`src/rtl/simon_seq_ctrl_if.sv`:
```
// Signal bundle between simon_seq_ctrl and its game environment
// (encoder, random source, display/sound, pulse timer).
interface simon_seq_ctrl_if #(
   parameter int COLOR_W = 2,
   parameter int DEPTH   = 32
);
   localparam int CNT_W = $clog2(DEPTH + 1);

   logic               START_GAME;
   logic [COLOR_W-1:0] RAND;
   logic [COLOR_W-1:0] IN;
   logic               IN_VALID;
   logic               TIMER_PULSE;
   logic               TIMER_GO;
   logic [COLOR_W-1:0] OUT;
   logic               OUT_ENA;
   logic               WIN;
   logic               LOSE;
   logic               HS;
   logic [CNT_W-1:0]   SCORE;
   logic [CNT_W-1:0]   HIGH_SCORE;

   modport master (
      output START_GAME, RAND, IN, IN_VALID, TIMER_PULSE,
      input  TIMER_GO, OUT, OUT_ENA, WIN, LOSE, HS, SCORE, HIGH_SCORE
   );

   modport slave (
      input  START_GAME, RAND, IN, IN_VALID, TIMER_PULSE,
      output TIMER_GO, OUT, OUT_ENA, WIN, LOSE, HS, SCORE, HIGH_SCORE
   );
endinterface

```
`src/rtl/simon_seq_ctrl.sv`:
```
// Sequence-memory game controller: grows, plays back and checks a colour sequence.
// Optional per-input timeout enabled by defining CTRL_INPUT_TIMEOUT_EN.
module simon_seq_ctrl #(
   parameter int COLOR_W        = 2,
   parameter int DEPTH          = 32,
   parameter int TIMEOUT_PULSES = 4
) (
   input logic             CLK,
   input logic             RST_N,
   simon_seq_ctrl_if.slave bus
);
   localparam int CNT_W = $clog2(DEPTH + 1);
   localparam int IDX_W = $clog2(DEPTH);

   if (DEPTH < 2 || (DEPTH & (DEPTH - 1)) != 0 || TIMEOUT_PULSES < 1) begin : g_bad_param
      $error("simon_seq_ctrl: DEPTH must be a power of two >= 2, TIMEOUT_PULSES >= 1");
   end

   typedef enum logic [3:0] {
      S_IDLE, S_ADD, S_SHOW, S_SHOW_WAIT, S_GAP, S_INPUT, S_WIN, S_LOSE, S_END
   } state_t;

   state_t             r_state, w_state_nxt;
   logic [COLOR_W-1:0] r_stack [DEPTH];
   logic [CNT_W-1:0]   r_cnt, w_cnt_nxt;
   logic [CNT_W-1:0]   r_idx, w_idx_nxt;
   logic [COLOR_W-1:0] r_out, w_out_nxt;
   logic               r_ena, w_ena_nxt;
   logic               r_go, w_go_nxt;
   logic               r_win, w_win_nxt;
   logic               r_lose, w_lose_nxt;
   logic               r_hs, w_hs_nxt;
   logic [CNT_W-1:0]   r_score, w_score_nxt;
   logic [CNT_W-1:0]   r_hi, w_hi_nxt;
   logic               w_wr_en;
   logic [COLOR_W-1:0] w_cur;
   logic               w_last;

`ifdef CTRL_INPUT_TIMEOUT_EN
   localparam int TMO_W = $clog2(TIMEOUT_PULSES + 1);
   logic [TMO_W-1:0]   r_tmo, w_tmo_nxt;
`endif

   assign w_cur  = r_stack[r_idx[IDX_W-1:0]];
   assign w_last = (r_idx == r_cnt - CNT_W'(1));

   always_comb begin
      w_state_nxt = r_state;
      w_cnt_nxt   = r_cnt;
      w_idx_nxt   = r_idx;
      w_out_nxt   = r_out;
      w_ena_nxt   = r_ena;
      w_go_nxt    = 1'b0;
      w_win_nxt   = r_win;
      w_lose_nxt  = r_lose;
      w_hs_nxt    = 1'b0;
      w_score_nxt = r_score;
      w_hi_nxt    = r_hi;
      w_wr_en     = 1'b0;
`ifdef CTRL_INPUT_TIMEOUT_EN
      w_tmo_nxt   = r_tmo;
`endif
      case (r_state)
         S_IDLE: begin
            w_ena_nxt = 1'b0;
            w_idx_nxt = '0;
            w_cnt_nxt = '0;
            if (bus.START_GAME) begin
               w_score_nxt = '0;
               w_win_nxt   = 1'b0;
               w_lose_nxt  = 1'b0;
               w_state_nxt = S_ADD;
            end
         end
         S_ADD: begin
            if (r_cnt == CNT_W'(DEPTH)) begin
               w_state_nxt = S_WIN;
            end else begin
               w_wr_en     = 1'b1;
               w_cnt_nxt   = r_cnt + CNT_W'(1);
               w_idx_nxt   = '0;
               w_state_nxt = S_SHOW;
            end
         end
         S_SHOW: begin
            w_out_nxt   = w_cur;
            w_ena_nxt   = 1'b1;
            w_go_nxt    = 1'b1;
            w_state_nxt = S_SHOW_WAIT;
         end
         S_SHOW_WAIT: begin
            if (bus.TIMER_PULSE) begin
               w_ena_nxt   = 1'b0;
               w_go_nxt    = 1'b1;
               w_state_nxt = S_GAP;
            end
         end
         S_GAP: begin
            if (bus.TIMER_PULSE) begin
               if (w_last) begin
                  w_idx_nxt   = '0;
                  w_go_nxt    = 1'b1;
                  w_state_nxt = S_INPUT;
`ifdef CTRL_INPUT_TIMEOUT_EN
                  w_tmo_nxt   = '0;
`endif
               end else begin
                  w_idx_nxt   = r_idx + CNT_W'(1);
                  w_state_nxt = S_SHOW;
               end
            end
         end
         S_INPUT: begin
            // A coincident timer pulse loses to IN_VALID and the timeout restarts.
            if (bus.IN_VALID) begin
               if (bus.IN != w_cur) begin
                  w_state_nxt = S_LOSE;
               end else if (w_last) begin
                  w_score_nxt = r_cnt;
                  w_state_nxt = S_ADD;
               end else begin
                  w_idx_nxt = r_idx + CNT_W'(1);
                  w_go_nxt  = 1'b1;
`ifdef CTRL_INPUT_TIMEOUT_EN
                  w_tmo_nxt = '0;
`endif
               end
            end
`ifdef CTRL_INPUT_TIMEOUT_EN
            else if (bus.TIMER_PULSE) begin
               if (r_tmo == TMO_W'(TIMEOUT_PULSES - 1)) begin
                  w_state_nxt = S_LOSE;
               end else begin
                  w_tmo_nxt = r_tmo + TMO_W'(1);
               end
            end
`endif
         end
         S_WIN: begin
            w_win_nxt   = 1'b1;
            w_state_nxt = S_END;
         end
         S_LOSE: begin
            w_lose_nxt  = 1'b1;
            w_state_nxt = S_END;
         end
         S_END: begin
            if (r_score > r_hi) begin
               w_hi_nxt = r_score;
               w_hs_nxt = 1'b1;
            end
            w_state_nxt = S_IDLE;
         end
         default: w_state_nxt = S_IDLE;
      endcase
   end

   always_ff @(posedge CLK) begin
      if (!RST_N) begin
         r_state <= S_IDLE;
         r_cnt   <= '0;
         r_idx   <= '0;
         r_out   <= '1;
         r_ena   <= 1'b0;
         r_go    <= 1'b0;
         r_win   <= 1'b0;
         r_lose  <= 1'b0;
         r_hs    <= 1'b0;
         r_score <= '0;
         r_hi    <= '0;
`ifdef CTRL_INPUT_TIMEOUT_EN
         r_tmo   <= '0;
`endif
      end else begin
         r_state <= w_state_nxt;
         r_cnt   <= w_cnt_nxt;
         r_idx   <= w_idx_nxt;
         r_out   <= w_out_nxt;
         r_ena   <= w_ena_nxt;
         r_go    <= w_go_nxt;
         r_win   <= w_win_nxt;
         r_lose  <= w_lose_nxt;
         r_hs    <= w_hs_nxt;
         r_score <= w_score_nxt;
         r_hi    <= w_hi_nxt;
`ifdef CTRL_INPUT_TIMEOUT_EN
         r_tmo   <= w_tmo_nxt;
`endif
      end
   end

   // Sequence storage carries no reset; only entries below cnt are ever read.
   always_ff @(posedge CLK) begin
      if (w_wr_en) begin
         r_stack[r_cnt[IDX_W-1:0]] <= bus.RAND;
      end
   end

   assign bus.TIMER_GO   = r_go;
   assign bus.OUT        = r_out;
   assign bus.OUT_ENA    = r_ena;
   assign bus.WIN        = r_win;
   assign bus.LOSE       = r_lose;
   assign bus.HS         = r_hs;
   assign bus.SCORE      = r_score;
   assign bus.HIGH_SCORE = r_hi;
endmodule
```
`src/flat_wrapper.sv`:
```
// flat-port wrapper written by rule: the top's interface ports become plain ports
module simon_seq_ctrl_flat 
#(
   parameter int COLOR_W        = 2,
   parameter int DEPTH          = 32,
   parameter int TIMEOUT_PULSES = 4
)
  (CLK, RST_N, bus_START_GAME, bus_RAND, bus_IN, bus_IN_VALID, bus_TIMER_PULSE, bus_TIMER_GO, bus_OUT, bus_OUT_ENA, bus_WIN, bus_LOSE, bus_HS, bus_SCORE, bus_HIGH_SCORE);
  simon_seq_ctrl_if #(.COLOR_W(COLOR_W), .DEPTH(DEPTH)) bus_i ();
  input logic CLK;
  input logic RST_N;
  input wire logic [$bits(bus_i.START_GAME)-1:0] bus_START_GAME;
  input wire logic [$bits(bus_i.RAND)-1:0] bus_RAND;
  input wire logic [$bits(bus_i.IN)-1:0] bus_IN;
  input wire logic [$bits(bus_i.IN_VALID)-1:0] bus_IN_VALID;
  input wire logic [$bits(bus_i.TIMER_PULSE)-1:0] bus_TIMER_PULSE;
  output wire logic [$bits(bus_i.TIMER_GO)-1:0] bus_TIMER_GO;
  output wire logic [$bits(bus_i.OUT)-1:0] bus_OUT;
  output wire logic [$bits(bus_i.OUT_ENA)-1:0] bus_OUT_ENA;
  output wire logic [$bits(bus_i.WIN)-1:0] bus_WIN;
  output wire logic [$bits(bus_i.LOSE)-1:0] bus_LOSE;
  output wire logic [$bits(bus_i.HS)-1:0] bus_HS;
  output wire logic [$bits(bus_i.SCORE)-1:0] bus_SCORE;
  output wire logic [$bits(bus_i.HIGH_SCORE)-1:0] bus_HIGH_SCORE;
  assign bus_i.START_GAME = bus_START_GAME;
  assign bus_i.RAND = bus_RAND;
  assign bus_i.IN = bus_IN;
  assign bus_i.IN_VALID = bus_IN_VALID;
  assign bus_i.TIMER_PULSE = bus_TIMER_PULSE;
  assign bus_TIMER_GO = bus_i.TIMER_GO;
  assign bus_OUT = bus_i.OUT;
  assign bus_OUT_ENA = bus_i.OUT_ENA;
  assign bus_WIN = bus_i.WIN;
  assign bus_LOSE = bus_i.LOSE;
  assign bus_HS = bus_i.HS;
  assign bus_SCORE = bus_i.SCORE;
  assign bus_HIGH_SCORE = bus_i.HIGH_SCORE;
  simon_seq_ctrl #(.COLOR_W(COLOR_W), .DEPTH(DEPTH), .TIMEOUT_PULSES(TIMEOUT_PULSES)) u_core (.CLK(CLK), .RST_N(RST_N), .bus(bus_i));
endmodule
```
`config.mk`:
```
export PLATFORM = asap7
export DESIGN_NAME = simon_seq_ctrl_flat
export DESIGN_NICKNAME = d
export VERILOG_FILES = /design/src/rtl/simon_seq_ctrl_if.sv /design/src/rtl/simon_seq_ctrl.sv /design/src/flat_wrapper.sv
export SDC_FILE = /design/constraint.sdc
export NUM_CORES = 1
export LEC_CHECK = 0
export BUFFER_PORTS_ARGS = -buffer_cell BUFx2_ASAP7_75t_R
export CORE_ASPECT_RATIO = 2
export CORE_UTILIZATION = 65
export CORNER = BC
export CTS_CLUSTER_DIAMETER = 50
export DETAILED_ROUTE_END_ITERATION = 10
export PLACE_DENSITY = 0.86
export SLEW_MARGIN = 15
export SYNTH_ARGS = -nofsm -noshare
export SYNTH_HDL_FRONTEND = slang
export SYNTH_SLANG_ARGS = --single-unit
```
`constraint.sdc`:
```
# times in ps, capacitances in fF
create_clock -name CLK -period 686 [get_ports CLK]
set_input_delay 0 -clock CLK [delete_from_list [all_inputs] [get_ports CLK]]
set_output_delay 0 -clock CLK [all_outputs]
set_load 10 [all_outputs]
```
# Word-level counts from Yosys, hierarchy flattened

Memory sizes are Yosys's and may differ from the RTL's. A register that Yosys moved wholly into a read port is not among the register bits.
Cells that the tools add are included.

Register bits after elaboration: 35
RAM bits: 64
Input port bits: 9
Logic and storage cells: 95
Memories: 1

$add $sub $neg: 3
$lt $le $gt $ge: 1
Equality and inequality tests: 20
Muxes and demuxes: 42
Reduce and logical (&&, ||, !) cells: 17

Memories:

| name           | words | bits a word | rd ports | clocked after Yosys merged registers in | write ports | line                 | source |
|---|---|---|---|---|---|---|---|
| u_core.r_stack | 32    | 2           | 1        | 1                                       | 1           | simon_seq_ctrl.sv:24 | `logic [COLOR_W-1:0] r_stack [DEPTH];` |

Operators by type and width:

| cell                | count |
|---|---|
| $mux 6              | 11 |
| $pmux 4 s7          | 1 |
| $mux 4              | 6 |
| $pmux 6 s2          | 2 |
| $pmux 6 s4          | 1 |
| $eq 4x3->1 const B  | 4 |
| $ne 2x2->1 const B  | 7 |
| $mux 1              | 13 |
| $add 6x1->6 const B | 2 |
| $reduce_and 2->1    | 6 |
| $mux 5              | 2 |
| $reduce_and 5->1    | 2 |
| $eq 4x2->1 const B  | 2 |
| $reduce_bool 2->1   | 4 |
| $eq 6x6->1          | 1 |
| $eq 6x6->1 const B  | 1 |
| $gt 6x6->1          | 1 |
| $mux 3              | 2 |
| $reduce_and 6->1    | 1 |
| $sub 6x1->6 const B | 1 |
| $eq 4x1->1 const B  | 1 |
| $eq 4x4->1 const B  | 1 |
| $logic_not 4->1     | 1 |
| $pmux 1 s2          | 2 |
| 8 further kinds     | 8 |

# Longest topological paths before layout

Gate-level depths: netlist of the first run.

Word-level depth: 8
Depth in mapped cells: 12
Depth with buffers taken out: 9

# Worst setup path after synthesis of the first run

No wires, ideal clock.

Path type: reg2reg
Start point: register with a tool-made name
End point: register u_core.r_score[1] (netlist: u_core.bus.SCORE[1])
Setup time: 13.1 ps
Data arrival time: 271.4 ps
Required time: 672.9 ps
Slack: 401.4 ps
Cell stages (with the launch flop): 13
Buffers on the path: 4
Clock period less this slack: 284.6 ps
Path through: DFFHQNx1 BUFx6f BUFx6f BUFx4f NAND2x1 OA211x2 OR4x1 AO221x1 XNOR2x1 AOI21x1 BUFx3 OR4x1 AOI21x1

RTL lines:

| what                   | line                  | source |
|---|---|---|
| end signal: assignment | simon_seq_ctrl.sv:184 | `r_score <= w_score_nxt;` |
| end: declaration       | simon_seq_ctrl.sv:33  | `logic [CNT_W-1:0] r_score, w_score_nxt;` |

==> results of run 1 <==
[power by group]
part           switching (W)  total (W)  internal, W
registers          0.0000290   0.000289     0.000260
clock network      0.0000921   0.000135    0.0000426
logic               0.000122   0.000231     0.000109
[cells in the final DEF, fill, tap and decap left out, types with 2 or more instances in the layout]
master,instances
AO21x1,60
OR3x1,27
AOI21x1,11
AO221x1,4
XNOR2x2,7
AO32x1,2
XNOR2x1,2
AND2x2,36
NOR2x1,61
AND3x1,26
AO33x2,2
DFFHQNx1,103
AND4x1,5
MAJx2,3
BUFx4,9
INVx8,2
OR4x1,14
OAI21x1,6
OR2x2,7
OA21x2,31
BUFx2,39
INVx1,77
OA211x2,46
NAND2x1,79
XOR2x2,4
[routing by layer]
| metal | share of wire | track usage | wire length [µm] |
|---|---|---|---|
| M6 | 0 | 0 | 0 |
| M7 | 0 | 0 | 0 |
| M3 | 0.62 | 0.300 | 979 |
| M4 | 0.053 | 0.0203 | 84 |
| M2 | 0.29 | 0.177 | 463 |
| M5 | 0.032 | 0.0356 | 51 |
[critical path: cells and delay by family (launching register included)]
| family | cells | cell delay [ps] |
|---|---|---|
| AO/OA/AOI/OAI | 5 | 205 |
| XOR/XNOR | 1 | 24 |
| flip-flops | 1 | 114 |
| AND/OR/NAND/NOR | 2 | 51 |
[timing repair]
item / 4_1_cts / 5_1_grt
hold endpoints to repair: 39 / 0
hold buffers: 12 / 0
setup buffers: 0 / 0
[stage by stage]
stage,utilization,setup slack (ps),cells
floorplan,-,401,654
global placement,0.683,281,760
detailed placement,0.683,276,760
CTS,0.708,281,788
global route,0.708,264,788
finish,0.708,267,788
[logic make-up after synthesis]
kind of cell             after synthesis
AND/OR/NAND/NOR                      258
AO/OA/AOI/OAI                        164
adder cells (fa/ha/maj)                3
flip-flops                           104
buffers and inverters                112
XOR/XNOR                              13
[cell type report]
| cell class | instances | area, µm² |
|---|---|---|
| inverter | 77 | 3.37 |
| timing repair buffer | 39 | 2.84 |
| tap | 114 | 3.32 |
| multi-input combinational | 438 | 42.7 |
| fill | 618 | 34.9 |
| clock buffer | 9 | 0.919 |
| clock inverter | 7 | 1.22 |
| sequential | 104 | 30.3 |
[path summary, 6_finish.rpt]
check	from	to	slack [ps]	cells past startpoint
setup reg to reg	flip-flop	flip-flop	267	8
hold / removal	bus_IN[0]	u_core.r_state[0]$_SDFFE_PN0P_	6	5
hold reg to reg	u_core.r_stack[30][1]$_DFFE_PP_	u_core.r_stack[30][1]$_DFFE_PP_	46	2
setup / recovery	flip-flop	flip-flop	267	8
[registers in the layout, summed over array words and instances, names as in the netlist, named ones only]
register               count
u_core.bus.LOSE            1
u_core.bus.OUT_ENA         1
u_core.r_stack            64
u_core.bus.TIMER_GO        1
u_core.bus.SCORE           6
u_core.bus.OUT             2
u_core.r_cnt               6
u_core.bus.HIGH_SCORE      6
u_core.r_state             4
u_core.bus.HS              1
u_core.r_idx               6
u_core.bus.WIN             1
==> impl_results.md, run 1 <==
- Number of warnings printed during yosys synthesis: 1
- Final worst path period need: 419 ps
- Vias per inst: 7.06
- Post-cts repair resize count: 0
- Status: complete, no violations
- Worst skew pair latency: 52 ps
- Routed Wire Length: 1580 µm
- Standard-cell rows: 57
- Wire length per cell after detailed routing: 2.00 µm
- Dominant register cell in the synthesized netlist: DFFHQNx1
- Least-Margin Pin Slew: 209 ps
- Cells taking the most area after synthesis: DFFHQNx1 38%, NAND2x1 8.7%, OA211x2 6.8%
- Worst-path maximum fanout: 64
- Max-slew violation count: 0
- Clock skew: 4.66 ps
- Combinational family with the most area after synthesis: simple AND/OR/NAND/NOR gates
- Crit-path cells: OA211x2 -> OR3x1 -> AO33x2 -> AO221x1 -> XNOR2x1 -> AOI21x1 -> NOR2x2 -> AO32x1
- Number of flip-flops and latches in the synthesized netlist: 104
- LEAKAGE: 56.0 nW
- H-tree depth reported by CTS: 3
- Setup repair after global routing missed its margin: false
- Maximum number of pins on one net before global-route repair: 65
- CTS max path bufs: 2
- Post-layout total power: 0.000655 W
- Power per standard cell area: 7730 mW/mm²
- DRC errors left: 0
- Area of the die: 173 µm²
- Clock-pin slew on the worst setup and hold paths: 25 ps
- Startpoint type of the worst setup path: flip-flop
- Synthesis-to-finish area growth: 6.64%
- Post-synthesis xor/xnor area fraction: 0.0266
- Core ar.: 120 µm²
- Crit-path slowest cell: DFFHQNx2
- HPWL reported at the end of detailed placement: 1180 µm
- Cell variety after synth: 32
- Average size of a mapped cell: 0.121 µm²
- Antenna diode count: 0
- Clk root buf: BUFx4
- Critical path required time: 736 ps
- Maximum vdd ir drop: 0.00279 V
- Max stage delay on crit path: 114 ps
- Final instance area: 84.7 µm²
- Number of buffers added on ports: 27
- Class of the tightest hold or removal check: in2reg
- Dpl cell area: 81.7 µm²
- Leading cell types by count after synthesis: 104 x DFFHQNx1, 79 x NAND2x1, 77 x INVx1
- Synthesized netlist cell count: 654
- Hold slack final: 5.60 ps
- Arrival time of the worst setup path: 469 ps
- CTS tree: built
- Setup-violating endpoint count in the final report: 0
- Routed vias: 5565
- Vertical die dimension: 17.6 µm
- Total global routing track utilization: 0.113
- Top-level I/O count: 28
- Cell type with the largest total area after synthesis: DFFHQNx1
- Starting density of the core: 0.664
- First-pass detailed-route iteration total: 4
- Complex-gate fraction of the synthesized area: 0.217
- Die Span X: 9.82 µm
- Post-Synthesis Net Count: 663
- Final period util: 0.610
- Number of global-route vias before repair: 5330
- Total negative slack for setup checks: 0 ps
- Async set or reset register ratio after synthesis: 0
- Hold violation total from the final report: 0
- Simple-Gate Fraction of Synth Area: 0.289
- Violation count after the first detailed-route iteration: 106
- Setup Crit Path Kind: reg2reg
- Count leader, synth: DFFHQNx1
- Upper clock frequency limit: 2390 MHz
- Kind of end point of the critical path: flip-flop
- Final Wtd Congestion: 0.578
- Portion of the post-synthesis area used by sequential elements: 0.382
- Number of nets in the finished design: 678
- Layout cell share with drive strength beyond 1: 0.288
- First-pass GRT wire length: 2470 µm
- Synthesized-area fraction occupied by adder cells: 0.00496
- Number of max-cap violations: 0
- Antenna-violating nets left: 0
- Leftover overflow at the end of global routing: 0
- Post-Syn Area: 79.4 µm²
- Number of CTS-inserted buffers: 9
- Worst relative slew slack: 0.347
- Clock Sink Count: 104
- Area share of the largest cell type after synthesis: 0.382
(Power assumes the default switching activity.)
==> inputs of run 2 (changes only) <==
--- a/config.mk
+++ b/config.mk
@@ -5,13 +5,14 @@
 export SDC_FILE = /design/constraint.sdc
 export NUM_CORES = 1
 export LEC_CHECK = 0
+export ABC_AREA = 1
 export BUFFER_PORTS_ARGS = -buffer_cell BUFx2_ASAP7_75t_R
 export CORE_ASPECT_RATIO = 2
-export CORE_UTILIZATION = 65
+export CORE_UTILIZATION = 62
 export CORNER = BC
 export CTS_CLUSTER_DIAMETER = 50
 export DETAILED_ROUTE_END_ITERATION = 10
-export PLACE_DENSITY = 0.86
+export PLACE_DENSITY = 0.82
 export SLEW_MARGIN = 15
 export SYNTH_ARGS = -nofsm -noshare
 export SYNTH_HDL_FRONTEND = slang
==> constraint.sdc (replaced) <==
# times in ps, capacitances in fF
create_clock -name CLK -period 390 [get_ports CLK]
set_input_delay 0 -clock CLK [delete_from_list [all_inputs] [get_ports CLK]]
set_output_delay 0 -clock CLK [all_outputs]
set_load 10 [all_outputs]
==> impl_results.md, run 2 <==
- Status: complete, no violations
- Portion of the post-synthesis area used by sequential elements: 0.336
- CTS tree: built
- Average size of a mapped cell: 0.117 µm²
- Hold violation total from the final report: 0
- LEAKAGE: 61.6 nW
- Number of flip-flops and latches in the synthesized netlist: 104
- Layout cell share with drive strength beyond 1: 0.169
- Cell type with the largest total area after synthesis: DFFHQNx1
- Number of flip-flops under the largest register name: 64
- Cell variety after synth: 33
- Kind of end point of the critical path: flip-flop
- Synthesis-to-finish area growth: 6.87%
- H-tree depth reported by CTS: 3
- Antenna-violating nets left: 0
- CTS max path bufs: 2
- Top-level I/O count: 28
- Total negative slack for setup checks: 0 ps
- Cells taking the most area after synthesis: DFFHQNx1 34%, NAND2x1 11%, AOI21x1 11%
- Count leader, synth: NAND2x1
- Crit-path cells: BUFx6f -> NAND2x1 -> AOI21x1 -> NOR2x1 -> NAND2x1 -> AOI21x1 -> NAND2x1 -> AOI21x1 -> NOR2x1 -> AOI21x1 -> BUFx3 -> OAI21x1 -> AOI21x1
- Number of nets in the finished design: 807
- Starting density of the core: 0.635
- Number of warnings printed during yosys synthesis: 1
- Commonest cells after routing, fill and taps aside: 114 x NAND2x1, 110 x INVx1, 104 x DFFHQNx1
- Startpoint type of the worst setup path: flip-flop
- Number of buffers added on ports: 27
- Worst-path maximum fanout: 48
- Clock skew: 4.72 ps
- Standard-cell rows: 62
- Power per standard cell area: 12900 mW/mm²
- Dominant register cell in the synthesized netlist: DFFHQNx1
- Final Wtd Congestion: 0.579
- Number of max-cap violations: 0
- Routed Wire Length: 1830 µm
- Most frequent cell on the critical path: AOI21x1
- Number of cell instances on the worst register-to-register path: 13
- HPWL reported at the end of detailed placement: 1420 µm
- Critical path required time: 428 ps
- Routed vias: 6179
- Crit-path slowest cell: DFFHQNx1
- Leading cell types by count after synthesis: 114 x NAND2x1, 110 x INVx1, 104 x DFFHQNx1
- Class of the tightest hold or removal check: in2reg
- Post-CTS Setup Inserts: 0
- Die Span X: 10.5 µm
- Upper clock frequency limit: 3150 MHz
- Final period util: 0.814
- Leftover overflow at the end of global routing: 0
- Setup-violating endpoint count in the final report: 0
- Post-Syn Area: 90.1 µm²
- Dpl cell area: 93.5 µm²
- Vias per inst: 6.67
- Sink of the worst hold path: u_core.bus.HIGH_SCORE[0]$_SDFFE_PN0P_
- First-pass detailed-route iteration total: 4
- Area share of the largest cell type after synthesis: 0.336
- Clk root buf: BUFx4
- Area of the die: 201 µm²
- Setup repair after global routing missed its margin: false
- Maximum vdd ir drop: 0.00538 V
- Post-layout total power: 0.00124 W
- Post-Synthesis Net Count: 779
- Number of CTS-inserted buffers: 9
- Least-Margin Pin Slew: 121 ps
- Final worst path period need: 317 ps
- Worst relative slew slack: 0.622
- Violation count after the first detailed-route iteration: 72
- Clock-pin slew on the worst setup and hold paths: 25 ps
- Core ar.: 142 µm²
- # fillers: 721
- Synthesized netlist cell count: 770
- Final instance area: 96.3 µm²
- Async set or reset register ratio after synthesis: 0
- First-pass GRT wire length: 2870 µm
- Hold Path Depth: 5
- Antenna diode count: 0
- Worst skew pair latency: 51 ps
- Wire length per cell after detailed routing: 1.98 µm
- Arrival time of the worst setup path: 355 ps
- Number of global-route vias before repair: 5929
- Vertical die dimension: 19.1 µm
- Flop-to-flop setup slack: 73 ps
- Maximum number of pins on one net before global-route repair: 49
- Max-slew violation count: 0
- Start point of the worst min-delay path: RST_N
- Max stage delay on crit path: 48 ps
- Clock Sink Count: 104
- Most frequent standard cell in the layout excluding fill and tap cells: NAND2x1
- DRC errors left: 0
- Total global routing track utilization: 0.114
- Setup Crit Path Kind: reg2reg
==> run 2: cell count changes after synthesis, moves of 18 or more <==
| cell | change |
|---|---|
| NOR2x1 | +20 |
| OAI21x1 | +38 |
| OR3x1 | -23 |
| OA21x2 | -18 |
| INVx1 | +33 |
| NAND2x1 | +35 |
| OA211x2 | -44 |
| AOI21x1 | +71 |
==> run 2: what timing repair did <==
action                                 4_1_cts  5_1_grt
endpoints found under the hold margin       56        0
gates resized for setup                      0        0
hold buffers                                13        0
==> run 2: kinds of logic after synthesis <==
family	Yosys count	share of synthesized area
simple gates	294	0.297
compound gates	217	0.258
buf+inv	144	0.0888
flops	104	0.336
xor+xnor	11	0.0196
==> run 2: final cells by class <==
cell class / instances / area [µm²] / area share
well taps: 124 / 3.62 / 0.0375
clock inverters: 3 / 0.248 / 0.00257
flip-flops and latches: 104 / 30.3 / 0.315
multi-input cells: 522 / 51.8 / 0.538
clock buffers: 13 / 1.66 / 0.0173
inverters: 114 / 5.09 / 0.0528
repair buffers: 47 / 3.59 / 0.0372
==> run 2: how the worst max path moves through the flow <==
stage / start / endpoint / depth (start not counted)
after detailed placement: flip-flop / u_core.r_idx[2]$_SDFFE_PN0P_ / 13
after global placement: flip-flop / flip-flop / 13
after global routing: flip-flop / flip-flop / 13
final: flip-flop / flip-flop / 13
after CTS: flip-flop / flip-flop / 13
after floorplan: u_core.r_cnt[2]$_SDFFE_PN0P_ / flip-flop / 10
==> run 2: metrics by stage <==
stage | worst slack [ps] | hold WS (ps) | util | cells
floorplan | 126 | -0.934 | - | 770
global placement | 90.8 | 28.5 | 0.659 | 898
detailed placement | 84.9 | 29.1 | 0.659 | 898
CTS | 85.7 | 0.336 | 0.679 | 927
global route | 74.2 | 0.333 | 0.679 | 927
finish | 72.7 | 2.01 | 0.679 | 927
==> run 2: metal layers <==
metal	global-route usage	vias to the layer above	wire (µm)
M7	0	-	0
M6	0	0	0
M5	0.0317	0	55
M4	0.0201	55	94
M3	0.299	266	1130
M2	0.188	3347	551
M1	-	2511	-
==> run 2: power by group <==
group	leakage [nW]	switching (W)	total (W)	internal, W
sequential	16.8	0.0000320	0.000488	0.000456
clock	1.54	0.000140	0.000250	0.000110
combinational	43.3	0.000324	0.000501	0.000176
==> run 2: worst max-delay path: cells and delay by family (launching register included) <==
family | cells | cell delay (ps)
flops | 1 | 48
compound gates | 6 | 97
simple gates | 5 | 75
buf+inv | 2 | 59
==> inputs of run 3 (changes only) <==
--- a/config.mk
+++ b/config.mk
@@ -5,7 +5,7 @@
 export SDC_FILE = /design/constraint.sdc
 export NUM_CORES = 1
 export LEC_CHECK = 0
-export ABC_AREA = 1
+export ABC_AREA = 0
 export BUFFER_PORTS_ARGS = -buffer_cell BUFx2_ASAP7_75t_R
 export CORE_ASPECT_RATIO = 2
 export CORE_UTILIZATION = 62
==> constraint.sdc (replaced) <==
# times in ps, capacitances in fF
create_clock -name CLK -period 305 [get_ports CLK]
set_input_delay 0 -clock CLK [delete_from_list [all_inputs] [get_ports CLK]]
set_output_delay 0 -clock CLK [all_outputs]
set_load 10 [all_outputs]
==> impl_results.md, run 3 (same netlist as run 1, synthesis figures left out) <==
- Status: complete, no violations
- Total global routing track utilization: 0.110
- HPWL reported at the end of detailed placement: 1240 µm
- Antenna diode count: 0
- Setup Crit Path Kind: reg2reg
- Number of CTS-inserted buffers: 9
- Max stage delay on crit path: 48 ps
- Setup-violating endpoint count in the final report: 0
- Crit path buffers/inverters: 3
- Hold violation total from the final report: 0
- Clock-pin slew on the worst setup and hold paths: 27 ps
- LEAKAGE: 61.0 nW
- Vertical die dimension: 18.0 µm
- Commonest cells after routing, fill and taps aside: 103 x DFFHQNx1, 79 x NAND2x1, 77 x INVx1
- Core ar.: 124 µm²
- First-pass detailed-route iteration total: 4
- Flop-to-flop setup slack: 7 ps
- Number of buffers added on ports: 27
- Synthesis-to-finish area growth: 11.2%
- Wire length per cell after detailed routing: 1.95 µm
- Place WS: 6.37 ps
- Arrival time of the worst setup path: 341 ps
- Least-Margin Pin Slew: 114 ps
- Crit-path slowest cell: DFFHQNx2
- Most frequent cell on the critical path: OR3x1
- Upper clock frequency limit: 3350 MHz
- Die Span X: 10.0 µm
- Number of flip-flops under the largest register name: 64
- Top-level I/O count: 28
- Number of nets in the finished design: 709
- Top Family by Delay on Critical Path: compound AO/OA/AOI/OAI gates
- Clock skew: 4.77 ps
- H-tree depth reported by CTS: 3
- Final period util: 0.978
- CTS tree: built
- Layout cell share with drive strength beyond 1: 0.319
- Starting density of the core: 0.639
- Routed Wire Length: 1600 µm
- Class of the tightest hold or removal check: in2reg
- Antenna-violating nets left: 0
- Worst-path maximum fanout: 20
- Power per standard cell area: 17800 mW/mm²
- Maximum vdd ir drop: 0.00593 V
- Final worst path period need: 298 ps
- CTS max path bufs: 2
- Crit-path cells: BUFx6f -> NAND2x1 -> OA211x2 -> OR3x1 -> AO33x2 -> AO221x1 -> XNOR2x1 -> AOI21x1 -> BUFx3 -> OR3x1 -> AND3x1 -> BUFx2
- Worst relative slew slack: 0.643
- Leftover overflow at the end of global routing: 0
- Violation count after the first detailed-route iteration: 101
- Max-slew violation count: 0
- Area of the die: 180 µm²
- Final Wtd Congestion: 0.613
- Number of global-route vias before repair: 5586
- Standard-cell rows: 58
- Worst skew pair latency: 51 ps
- Critical path required time: 348 ps
- Number of max-cap violations: 0
- Kind of end point of the critical path: flip-flop
- Maximum number of pins on one net before global-route repair: 33
- Total negative slack for setup checks: 0 ps
- Clk root buf: BUFx4
- Clock Sink Count: 104
- DRC errors left: 0
- Fin worst setup slack: 6.86 ps
- Setup repair after global routing missed its margin: false
- Startpoint type of the worst setup path: flip-flop
- Most frequent standard cell in the layout excluding fill and tap cells: DFFHQNx1
- First-pass GRT wire length: 2520 µm
- Routed vias: 5661
- Vias per inst: 6.90
==> run 3: changes by cell type in the layout (fill, tap and decap cells not counted), moves of 16 or more <==
| cell | delta |
|---|---|
| OA211x2 | +44 |
| OR3x1 | +23 |
| NOR2x1 | -20 |
| AND2x2 | +16 |
| OAI21x1 | -38 |
| OA21x2 | +18 |
| AND3x1 | -16 |
| INVx1 | -33 |
| BUFx3 | +20 |
| NAND2x1 | -35 |
| AOI21x1 | -71 |
==> run 3: final cells by class <==
class                      count  area [µm²]
clock buffer                  11        1.59
fill                         665        36.0
inverter                      77        3.37
timing repair buffer          70        5.92
clock inverter                 5        1.01
sequential                   104        30.3
multi-input combinational    438        42.7
tap                          116        3.38
==> run 3: layer usage <==
metal,track usage,share of wire,wire length [µm],vias up
M7,0,0,0,-
M6,0,0,0,0
M5,0.0385,0.043,68,0
M4,0.0178,0.041,65,60
M3,0.289,0.62,984,235
M2,0.172,0.30,481,3095
M1,-,-,-,2271
==> run 3: timing repair <==
action	in CTS	in global routing
setup endpoints to repair	0	7
gates resized for setup	0	0
setup buffers	0	3
hold endpoints to repair	41	0
hold buffers	11	0
==> run 3: where the power goes <==
group | switching [W] | internal, W | total [W]
clock | 0.000201 | 0.000155 | 0.000356
combinational | 0.000309 | 0.000286 | 0.000595
sequential | 0.0000380 | 0.000585 | 0.000623
total | 0.000548 | 0.00103 | 0.00157
==> run 3: worst paths after layout <==
check / start / endpoint / cells after the start
worst min-delay path: bus_RAND[1] / u_core.r_stack[1][1]$_DFFE_PP_ / 3
worst max-delay path: flip-flop / u_core.r_state[2]$_SDFFE_PN0P_ / 12
worst max register to register: flip-flop / u_core.r_state[2]$_SDFFE_PN0P_ / 12
worst min register to register: u_core.r_stack[3][0]$_DFFE_PP_ / u_core.r_stack[3][0]$_DFFE_PP_ / 2
==> run 3: per-stage QoR <==
step	utilization	area, µm²	total power, W	std cells	hold WS, ps
6_report	0.710	88.3	0.00157	821	4.93
5_1_grt	0.710	88.3	0.00160	821	7.40
4_1_cts	0.708	88.0	0.00157	818	7.02
3_5_place_dp	0.681	84.7	0.00122	791	41.1
3_3_place_gp	0.681	84.7	0.00121	791	40.4
2_1_floorplan	-	79.4	0.00113	654	3.58
==> run 3: tightest hold or removal path: stages <==
cell	delay [ps]
BUFx2	11
BUFx2	29
AO21x1	27
